===== config.mk =====
export PLATFORM = ihp-sg13g2
export DESIGN_NAME = rom_arbiter
export DESIGN_NICKNAME = d
export VERILOG_FILES = /design/src/rtl/rom_arb_pkg.sv /design/src/rtl/rom_arb_resp_pipe.sv /design/src/rtl/rom_arbiter.sv
export SDC_FILE = /design/constraint.sdc
export NUM_CORES = 1
export LEC_CHECK = 0
export ABC_AREA = 1
export BUFFER_PORTS_ARGS = -buffer_cell sg13g2_buf_2
export CORE_AREA = 17 17 80 83
export CTS_BUF_LIST = sg13g2_buf_8
export CTS_CLUSTER_SIZE = 7
export DETAILED_ROUTE_END_ITERATION = 16
export DIE_AREA = 0 0 97 100
export MAX_ROUTING_LAYER = Metal4
export PLACE_DENSITY = 0.74
export REMOVE_ABC_BUFFERS = 1
export SETUP_SLACK_MARGIN = 0.15
export SKIP_CTS_REPAIR_TIMING = 1
export SYNTH_ARGS = -nofsm -noshare
export SYNTH_HDL_FRONTEND = slang
export SYNTH_SLANG_ARGS = --single-unit

===== constraint.sdc =====
create_clock -name clk -period 0.8 [get_ports clk]
set_input_delay 0.12 -clock clk [delete_from_list [all_inputs] [get_ports clk]]
set_output_delay 0.12 -clock clk [all_outputs]
set_load 0.02 [all_outputs]

===== src/rtl/rom_arb_pkg.sv =====
// Shared constants, owner-tag encoding and frame-range helper for the pixel ROM arbiter.
package rom_arb_pkg;

  localparam int COORD_W      = 8;
  localparam int PIX_W        = 3;
  localparam int WIDTH_DEF    = 160;
  localparam int HEIGHT_DEF   = 120;
  localparam int MAX_WAIT_DEF = 8;

  typedef enum logic [1:0] {
    OWN_NONE = 2'd0,
    OWN_P0   = 2'd1,
    OWN_P1   = 2'd2
  } owner_t;

  function automatic logic in_frame(input logic [COORD_W-1:0] x,
                                    input logic [COORD_W-1:0] y,
                                    input int w,
                                    input int h);
    return (int'(x) < w) && (int'(y) < h);
  endfunction

endpackage


===== src/rtl/rom_arb_resp_pipe.sv =====
// Two-stage return path: owner tag travels alongside the ROM read, then the
// registered ROM data is steered into the owning port's output register.
module rom_arb_resp_pipe
  import rom_arb_pkg::*;
(
  input  logic             clk,
  input  logic             reset,
  input  owner_t           acc_tag,
  input  logic             acc_oor,
  input  logic [PIX_W-1:0] rom_dout,
  output logic             p0_valid,
  output logic [PIX_W-1:0] p0_data,
  output logic             p1_valid,
  output logic [PIX_W-1:0] p1_data
);

  owner_t           tag_q;
  logic             oor_q;
  logic [PIX_W-1:0] pix;

  always_ff @(posedge clk or posedge reset) begin
    if (reset) begin
      tag_q <= OWN_NONE;
      oor_q <= 1'b0;
    end else begin
      tag_q <= acc_tag;
      oor_q <= acc_oor;
    end
  end

  // Out-of-frame reads still return a strobe, but with the pixel forced to 0.
  assign pix = oor_q ? '0 : rom_dout;

  always_ff @(posedge clk or posedge reset) begin
    if (reset) begin
      p0_valid <= 1'b0;
      p1_valid <= 1'b0;
      p0_data  <= '0;
      p1_data  <= '0;
    end else begin
      p0_valid <= (tag_q == OWN_P0);
      p1_valid <= (tag_q == OWN_P1);
      if (tag_q == OWN_P0) p0_data <= pix;
      if (tag_q == OWN_P1) p1_data <= pix;
    end
  end

endmodule


===== src/rtl/rom_arbiter.sv =====
// Two-port arbiter for a shared registered pixel ROM: p0 has fixed priority,
// responses return at a fixed latency of 2. Define ROM_ARB_STARVE_GUARD_EN to
// let p1 win after MAX_WAIT consecutive denied cycles.
module rom_arbiter
  import rom_arb_pkg::*;
#(
  parameter int WIDTH    = WIDTH_DEF,
  parameter int HEIGHT   = HEIGHT_DEF,
  parameter int MAX_WAIT = MAX_WAIT_DEF
) (
  input  logic               clk,
  input  logic               reset,
  input  logic               p0_req,
  input  logic [COORD_W-1:0] p0_x,
  input  logic [COORD_W-1:0] p0_y,
  input  logic               p1_req,
  input  logic [COORD_W-1:0] p1_x,
  input  logic [COORD_W-1:0] p1_y,
  output logic               p0_gnt,
  output logic               p1_gnt,
  output logic               p0_valid,
  output logic [PIX_W-1:0]   p0_data,
  output logic               p1_valid,
  output logic [PIX_W-1:0]   p1_data,
  output logic [COORD_W-1:0] rom_x,
  output logic [COORD_W-1:0] rom_y,
  input  logic [PIX_W-1:0]   rom_dout
);

  logic   force_p1;
  logic   p0_inr;
  logic   p1_inr;
  owner_t acc_tag;
  logic   acc_oor;

`ifdef ROM_ARB_STARVE_GUARD_EN
  localparam int CNT_W = ($clog2(MAX_WAIT + 1) < 1) ? 1 : $clog2(MAX_WAIT + 1);

  logic [CNT_W-1:0] wait_cnt;

  assign force_p1 = p1_req && (wait_cnt == CNT_W'(MAX_WAIT));

  // Counts denied p1 cycles; saturates so p1 keeps winning until it is accepted.
  always_ff @(posedge clk or posedge reset) begin
    if (reset) begin
      wait_cnt <= '0;
    end else if (!p1_req || p1_gnt) begin
      wait_cnt <= '0;
    end else if (wait_cnt != CNT_W'(MAX_WAIT)) begin
      wait_cnt <= wait_cnt + 1'b1;
    end
  end
`else
  localparam int unused_max_wait = MAX_WAIT;

  assign force_p1 = 1'b0;
`endif

  assign p0_inr = in_frame(p0_x, p0_y, WIDTH, HEIGHT);
  assign p1_inr = in_frame(p1_x, p1_y, WIDTH, HEIGHT);

  // Grants stay live during reset; the held-in-reset pipe keeps them from being accepted.
  always_comb begin
    p0_gnt  = 1'b0;
    p1_gnt  = 1'b0;
    rom_x   = '0;
    rom_y   = '0;
    acc_tag = OWN_NONE;
    acc_oor = 1'b0;
    if (p1_req && (force_p1 || !p0_req)) begin
      p1_gnt  = 1'b1;
      acc_tag = OWN_P1;
      acc_oor = !p1_inr;
      if (p1_inr) begin
        rom_x = p1_x;
        rom_y = p1_y;
      end
    end else if (p0_req) begin
      p0_gnt  = 1'b1;
      acc_tag = OWN_P0;
      acc_oor = !p0_inr;
      if (p0_inr) begin
        rom_x = p0_x;
        rom_y = p0_y;
      end
    end
  end

  rom_arb_resp_pipe u_resp_pipe (
    .clk      (clk),
    .reset    (reset),
    .acc_tag  (acc_tag),
    .acc_oor  (acc_oor),
    .rom_dout (rom_dout),
    .p0_valid (p0_valid),
    .p0_data  (p0_data),
    .p1_valid (p1_valid),
    .p1_data  (p1_data)
  );

endmodule


==> qor.yml, run 1 <==
outcome:
  status: "finished, violations left"
  violations: "setup timing"
worst_setup_path:
  worstReg2RegStart: "u_resp_pipe.tag_q[1]"
  worst_setup_path_end_kind: "output port"
  arrival_ps: 780
  reg2reg_depth: 2
  required_ps: 680
  cp-start-kind: "input port"
  r2r_end: "u_resp_pipe.p1_data[2]"
  crit_fanout: 7
  cp_cell_sequence: "buf_16 -> nor2_2 -> nor2b_1 -> nor2b_2 -> buf_8 -> nand4_1 -> nand2_1 -> buf_2"
  critical_path_class: "input port to output port"
  max_stage_delay_ps: 110
  reg2reg_slack_ps: 140
  slowest_stage: "nor2b_2"
  cp-startpoint: "p1_x[5]"
power:
  pwr-share-seq_pct: 50.3
  combinationalPowerShare_pct: 24.7
  cellInternalPower_mw: 1.31
  ir_worst_vdd_v: 0.00162
  p_leak_nw: 106
  power.density_mw_per_mm2: 670
  pwr-share-clk_pct: 25.0
  swShare_pct: 20.2
  p_sw_uw: 332
  power_mw: 1.65
detailed_routing:
  drcViolationCount: 0
  wl_um: 4340
  vias: 983
  drt-initial-drc-count: 58
  dr.pass1.iters: 4
  ant_nets: 0
  drt-vias-per-instance: 5.12
  wire_per_inst_um: 22.6
finish:
  drive_above_1_share_pct: 47.9
  final_nets: 232
  layout_commonest_cell: "buf_2"
  layout_common_cells: "buf_2, buf_1, nand2_1"
  utilization_pct: 65.1
  fin_area_mm2: 0.00246
  fin_cells: 192
  syn_to_final_growth_pct: 71.7
  diodes: 0
sta:
  finalSetupTns_ps: -931
  rsz0062_at_grt: "true"
  fin_skew_ps: 1.78
  tightest_slew_ps: 139
  drv_slew: 0
  fin_crit_sh_pct: 112
  fmax_ghz: 1.12
  hold_slack_ps: 106
  drv_fanout: 0
  maxSlewHeadroom_pct: 94.5
  setup_viol: 15
  fin_crit_ps: 896
  setup_ws_ps: -95.6
  hold_violations: 0
clock_network:
  cts_root_buffer: "buf_8"
  clk_pin_slew_ps: 20
  clock_latency_ps: 130
  ctsLongestPathBuffers: 2
  cts_tree: "built"
  cts.sinks: 11
  numCtsBuffers: 3
  htreeDepth: 1
die:
  fp.coreArea_mm2: 0.00377
  io_pins: 65
  start_util_pct: 37.9
  n_tap_cell: 0
  die_h_um: 100
  die_w_um: 97
  die-area_mm2: 0.00970
  row_count: 16
place:
  postPlaceCellArea_mm2: 0.00214
  dpl.hpwl_um: 3570
  port_buffers: 63
  place.gp.congestion: 0.772
  dp_cells: 185
  pre_cts_slack_ps: -83.6
global_route:
  grt_use_total_pct: 8.74
  grt_first_pass_wirelength_um: 6590
  grt_overflow: 0
  grt_pass1_vias: 1062
  antenna_found_initial: 0
  grt_max_degree: 9
synth:
  netlist_area_mm2: 0.00143
  synth.distinct_cells: 21
  ys_warn_count: 1
  ys_seq_area_share_pct: 37.6
  syn_avg_cell_area_um2: 14.8
  ys_ff_latch: 11
  netlist_instances: 97
worst_hold_path:
  hp-start: "p0_req"
  holdPathStages: 1
  hold_end: "u_resp_pipe.tag_q[0]"
  hold_class: "input port to register"
job:
  drv_cap: 0
[power by group through the flow]
| stage | Clock [mW] | Sequential (mW) | Combinational [mW] |
|---|---|---|---|
| floorplan | 0 | 0.854 | 0.126 |
| CTS | 0.422 | 0.826 | 0.354 |
| finish | 0.412 | 0.829 | 0.407 |
| global route | 0.445 | 0.834 | 0.439 |
| detailed placement | 0 | 0.832 | 0.352 |
| global placement | 0 | 0.829 | 0.344 |
[metal layers]
metal	wire, µm	global-route usage, %
Metal5	0	-
Metal4	43	0
Metal3	2140	10.6
Metal2	2150	14.9
[cell families after synthesis]
kind of cell	count (synthesis)	synth area share (%)
DFF	11	37.6
muxes	6	7.60
and+or+nand+nor	65	42.1
AOI/OAI and AO/OA	2	1.27
buffers and inverters	12	10.9
other	1	0.507
[cell type report]
cell class	count	area, µm²
multi-input cells	73	738
repair buffers	100	1070
tie cells	1	7.26
inverters	3	21.8
clock buffers	3	70.8
fillers	196	1320
flip-flops and latches	11	543
clock inverters	1	5.44
[worst max-delay path by stage]
stage	end	slack, ps	depth (start not counted)
2_1_floorplan	rom_x[0]	-110	3
3_3_place_gp	rom_y[2]	-60	8
3_5_place_dp	rom_x[1]	-80	8
4_1_cts	rom_x[1]	-80	6
5_1_grt	rom_x[5]	-150	8
6_report	rom_x[7]	-100	8
[flip-flops by register name, indices dropped and copies added, names as in the netlist]
signal                flops
u_resp_pipe.p0_valid      1
u_resp_pipe.oor_q         1
u_resp_pipe.p0_data       3
u_resp_pipe.p1_data       3
u_resp_pipe.tag_q         2
u_resp_pipe.p1_valid      1
[synthesized netlist by cell type]
cell type  instances  area [µm²]
nor3_2             1        16.3
tielo              1        7.26
buf_2              1        9.07
buf_8              3        70.8
nand2_1           20         145
nor2b_2            2        25.4
a21oi_1            1        9.07
mux2_1             6         109
nand2_2            2        21.8
nand3_1           15         136
buf_4              3        43.5
nor3_1             1        9.07
dfrbpq_1          11         539
inv_1              2        10.9
or2_1              1        9.07
nor2b_1            6        54.4
buf_1              2        14.5
o21ai_1            1        9.07
nor2_2             2        21.8
inv_2              1        7.26
nand4_1           15         163
[critical path: cells and delay by family]
family / cells / cell delay [ps]
simple gates: 5 / 370
buf+inv: 3 / 280
Note: power is estimated with default switching activity, not from simulation.
==> run 2, diff against run 1 <==
Settings changed: ABC_AREA 1 to unset, ABC_CLOCK_PERIOD_IN_PS set to 800, PLACE_DENSITY 0.74 to 0.71.
==> run 2 against run 1 <==
- the flow still finishes with violations (setup timing)
- sequential cell count is the same
- final area shrank 8.5%
- wire length shrank 1.8%
- count of clock-buffer cells in the layout is the same
- clock skew is essentially flat
==> qor.yml, run 2 <==
outcome:
  status: "finished, violations left"
  violations: "setup timing"
worst_setup_path:
  cp-start-kind: "input port"
  crit_fanout: 7
  required_ps: 680
  cp-startpoint: "p1_x[6]"
  worst_setup_path_end_kind: "output port"
  slowest_stage: "nand4_1"
  reg2reg_slack_ps: 140
  crit_end: "rom_x[4]"
  arrival_ps: 900
  r2r_end: "u_resp_pipe.p1_data[0]"
  worstReg2RegStart: "u_resp_pipe.tag_q[1]"
  critical_path_class: "input port to output port"
  max_stage_delay_ps: 180
  reg2reg_depth: 2
  cp_cell_sequence: "buf_16 -> o21ai_1 -> nand4_1 -> buf_2 -> o21ai_1 -> buf_2"
power:
  power_mw: 1.61
  ir_worst_vdd_v: 0.00143
  power.density_mw_per_mm2: 717
  p_leak_nw: 111
synth:
  synth.distinct_cells: 16
  ys_seq_area_share_pct: 40.4
  syn_avg_cell_area_um2: 14.7
  synthFlopType: "dfrbpq_1"
  yosysTopAreaCell: "dfrbpq_1"
  netlist_area_mm2: 0.00133
  ys_top_cells_by_area: "dfrbpq_1, nand4_1, o21ai_1"
  yosys-top-cells-count: "nand4_1, inv_1, o21ai_1"
  netlist_instances: 91
  synth_top_area_share_pct: 40.4
  post-synth-top-count-cell: "nand4_1"
  ys_ff_latch: 11
  ys_warn_count: 1
finish:
  nFillCells: 217
  fin_cells: 184
  layout_common_cells: "buf_2, buf_1, inv_1, nand4_1, o21ai_1"
  reg.largest.list: "u_resp_pipe.p0_data (3), u_resp_pipe.p1_data (3), u_resp_pipe.tag_q (2)"
  syn_to_final_growth_pct: 68.7
  drive_above_1_share_pct: 43.5
  final_nets: 224
  layout_commonest_cell: "buf_2"
  diodes: 0
detailed_routing:
  vias: 990
  drcViolationCount: 0
  wl_um: 4260
  drt-vias-per-instance: 5.38
  dr.pass1.iters: 6
  drt-initial-drc-count: 57
  ant_nets: 0
  wire_per_inst_um: 23.1
sta:
  setup_ws_ps: -215
  fin_skew_ps: 1.76
  setup_viol: 15
  fmax_ghz: 0.985
  drv_slew: 0
  rsz0062_at_grt: "true"
  drv_fanout: 0
  fin_crit_ps: 1020
  hold_violations: 0
  finalSetupTns_ps: -2610
  fin_crit_sh_pct: 127
  tightest_slew_ps: 169
  maxSlewHeadroom_pct: 93.3
job:
  drv_cap: 0
die:
  io_pins: 65
  die_h_um: 100
  start_util_pct: 35.3
  n_tap_cell: 0
  die_w_um: 97
  die-area_mm2: 0.00970
  row_count: 16
  fp.coreArea_mm2: 0.00377
clock_network:
  ctsLongestPathBuffers: 2
  clk_pin_slew_ps: 20
  cts_root_buffer: "buf_8"
  htreeDepth: 1
  cts_tree: "built"
  cts.sinks: 11
  numCtsBuffers: 3
  clock_latency_ps: 120
global_route:
  grt_pass1_vias: 963
  grt_first_pass_wirelength_um: 6290
  grt_use_total_pct: 8.58
  grt_max_degree: 9
  grt_overflow: 0
  antenna_found_initial: 0
place:
  port_buffers: 63
  dpl.hpwl_um: 3500
  place.gp.congestion: 0.784
  dp_cells: 179
worst_hold_path:
  hold_class: "input port to register"
run 2: worst min path at each step:
stage                         start                    to  slack (ps)  depth (start not counted)
4_1_cts                      p0_req  u_resp_pipe.tag_q[0]         190                          2
6_report                     p0_req  u_resp_pipe.tag_q[0]         190                          2
2_1_floorplan                p0_req  u_resp_pipe.tag_q[0]         150                          0
3_5_place_dp   u_resp_pipe.tag_q[1]  u_resp_pipe.p0_valid         310                          1
3_3_place_gp   u_resp_pipe.tag_q[0]  u_resp_pipe.p1_valid         300                          1
5_1_grt                      p0_req  u_resp_pipe.tag_q[0]         190                          2
run 2: final cells by class:
class,instances,area (µm²),area share (%)
timing repair buffer,98,949,42.2
inverter,17,92.5,4.11
sequential,11,541,24.0
clock inverter,1,5.44,0.242
multi-input combinational,53,584,26.0
tie,1,7.26,0.323
clock buffer,3,70.8,3.15
run 2: routing by layer:
| layer | GRT usage (%) | routed length [µm] | up-vias |
|---|---|---|---|
| Metal1 | - | - | 503 |
| Metal2 | 15.9 | 2100 | 444 |
| Metal3 | 9.42 | 1960 | 43 |
| Metal4 | 0.107 | 191 | 0 |
| Metal5 | - | 0 | - |
run 2: where the power goes:
group	internal (mW)	total (mW)	switching [mW]
Clock	0.280	0.410	0.130
Combinational	0.195	0.372	0.176
Sequential	0.815	0.833	0.0182
run 2: critical path, delay by kind of cell:
family / cells / cell delay (ps)
buffers and inverters: 3 / 350
AND/OR/NAND/NOR: 1 / 180
AO/OA/AOI/OAI: 2 / 240
run 2: cells by family (layout without fill, tap and decap cells):
group           after synthesis  after routing  share of synthesized area [%]
compound gates               17             17                           11.6
other cells                   1              1                          0.544
flops                        11             11                           40.4
buf+inv                      26            119                           15.8
simple gates                 30             30                           23.5
mux                           6              6                           8.16
run 2: through the flow:
step	hold WS, ps	util (%)	instance area [µm²]	setup slack, ps
after detailed placement	307	54.9	2070	-210
final	188	59.6	2250	-215
after global placement	297	54.9	2070	-152
after global routing	191	59.6	2250	-289
after floorplan	152	-	1220	-438
after CTS	188	56.9	2150	-210
==> run 3, diff against run 2 <==
Settings changed: ABC_CLOCK_PERIOD_IN_PS 800 to 1110, PLACE_DENSITY 0.71 to 0.68.
Clock period 0.8 ns to 1.11 ns, I/O delays scaled along.
==> run 3 against run 2 <==
- the flow now finishes without violations
- via count shrank 13%
- final cell count decreased by 12%
- worst hold slack got worse by 24 ps
- die area stayed put
==> qor.yml, run 3 (synthesis results as in run 2) <==
clock_network:
  ctsLongestPathBuffers: 2
  htreeDepth: 1
  cts.sinks: 11
  numCtsBuffers: 3
  clk_pin_slew_ps: 20
  cts_root_buffer: "buf_8"
  cts_tree: "built"
  clock_latency_ps: 130
global_route:
  grt_overflow: 0
  grt_pass1_vias: 853
  grt_max_degree: 9
  antenna_found_initial: 0
  grt_first_pass_wirelength_um: 5610
  grt_use_total_pct: 7.83
worst_hold_path:
  hold_class: "input port to register"
sta:
  drv_fanout: 0
  fmax_ghz: 0.928
  setup_viol: 0
  tightest_slew_ps: 201
  fin_skew_ps: 1.72
  maxSlewHeadroom_pct: 92.0
  setup_ws_ps: 32.1
  fin_crit_ps: 1080
  fin_crit_sh_pct: 97.1
  hold_violations: 0
  finalSetupTns_ps: 0
  hold_slack_ps: 164
  rsz0062_at_grt: "true"
  drv_slew: 0
die:
  n_tap_cell: 0
  row_count: 16
  start_util_pct: 35.3
  io_pins: 65
  die_w_um: 97
  fp.coreArea_mm2: 0.00377
  die-area_mm2: 0.00970
  die_h_um: 100
worst_setup_path:
  crit_end: "rom_x[5]"
  r2r_end: "u_resp_pipe.p0_data[2]"
  worst_setup_path_end_kind: "output port"
  cp-start-kind: "input port"
  cp_cell_sequence: "buf_8 -> o21ai_1 -> nand4_1 -> buf_2 -> buf_8 -> o21ai_1 -> buf_2"
  arrival_ps: 910
  critical_path_class: "input port to output port"
  max_stage_delay_ps: 140
  worstReg2RegStart: "u_resp_pipe.tag_q[0]"
  cp-startpoint: "p1_x[5]"
  slowest_stage: "buf_2"
  crit_fanout: 4
  required_ps: 940
  reg2reg_depth: 2
  reg2reg_slack_ps: 400
finish:
  layout_common_cells: "buf_2, inv_1, nand4_1"
  drive_above_1_share_pct: 44.4
  fin_cells: 162
  diodes: 0
  layout_commonest_cell: "buf_2"
  final_nets: 202
  utilization_pct: 55.1
  syn_to_final_growth_pct: 56.1
  nFillCells: 231
  seq_area_um2: 539
  multi_input_area_um2: 577
  reg.largest.list: "u_resp_pipe.p0_data (3), u_resp_pipe.p1_data (3), u_resp_pipe.tag_q (2)"
detailed_routing:
  ant_nets: 0
  dr.pass1.iters: 4
  wl_um: 3890
  drcViolationCount: 0
  drt-vias-per-instance: 5.35
  vias: 866
  wire_per_inst_um: 24.0
  drt-initial-drc-count: 50
place:
  pre_cts_slack_ps: -28.2
  dpl.hpwl_um: 3280
  port_buffers: 63
  dp_cells: 157
  place.gp.congestion: 0.748
power:
  p_leak_nw: 120
  ir_worst_vdd_v: 0.00215
  power.density_mw_per_mm2: 549
job:
  drv_cap: 0
outcome:
  status: "finished clean"
-- run 3: cell types whose count changed in the layout (fill, tap and decap cells not counted), sizes merged --
cell / before / now
buf: 101 / 79
-- run 3: area by class of cell --
cell class / instances / area share, %
repair buffers: 76 / 37.9
multi-input cells: 53 / 27.7
flip-flops and latches: 11 / 25.9
inverters: 17 / 4.45
clock buffers: 3 / 3.40
tie cells: 1 / 0.349
clock inverters: 1 / 0.262
-- run 3: worst min-delay path by stage --
stage	from	end	slack, ps	cells after the start
detailed placement	p0_req	u_resp_pipe.tag_q[0]	290	1
floorplan	p0_req	u_resp_pipe.tag_q[0]	200	0
finish	p0_req	u_resp_pipe.tag_q[0]	160	1
global placement	p0_req	u_resp_pipe.tag_q[0]	290	1
CTS	p0_req	u_resp_pipe.tag_q[0]	160	1
global route	p0_req	u_resp_pipe.tag_q[0]	160	1
-- run 3: report_power, final --
part | internal (mW) | switching [mW] | total (mW)
Clock | 0.202 | 0.0971 | 0.299
Sequential | 0.586 | 0.0117 | 0.598
Combinational | 0.126 | 0.120 | 0.246
-- run 3: worst max-delay path: cells and delay by family --
kind            cells  cell delay (ps)
simple gates        1              120
buf+inv             4              420
compound gates      2              210
-- run 3: layer usage --
| metal | vias to the layer above | wire length (µm) | part of all wire, % | global-route usage [%] |
|---|---|---|---|---|
| Metal1 | 465 | - | - | - |
| Metal2 | 379 | 2000 | 52 | 14.6 |
| Metal3 | 22 | 1770 | 46 | 8.58 |
| Metal4 | 0 | 111 | 2.9 | 0 |
| Metal5 | - | 0 | 0 | - |
-- run 3: stage by stage --
step	instance area (µm²)	total power, mW
final	2080	1.14
after global routing	2080	1.19
after floorplan	1220	0.707
after global placement	1870	0.825
after CTS	1950	1.13
after detailed placement	1870	0.829
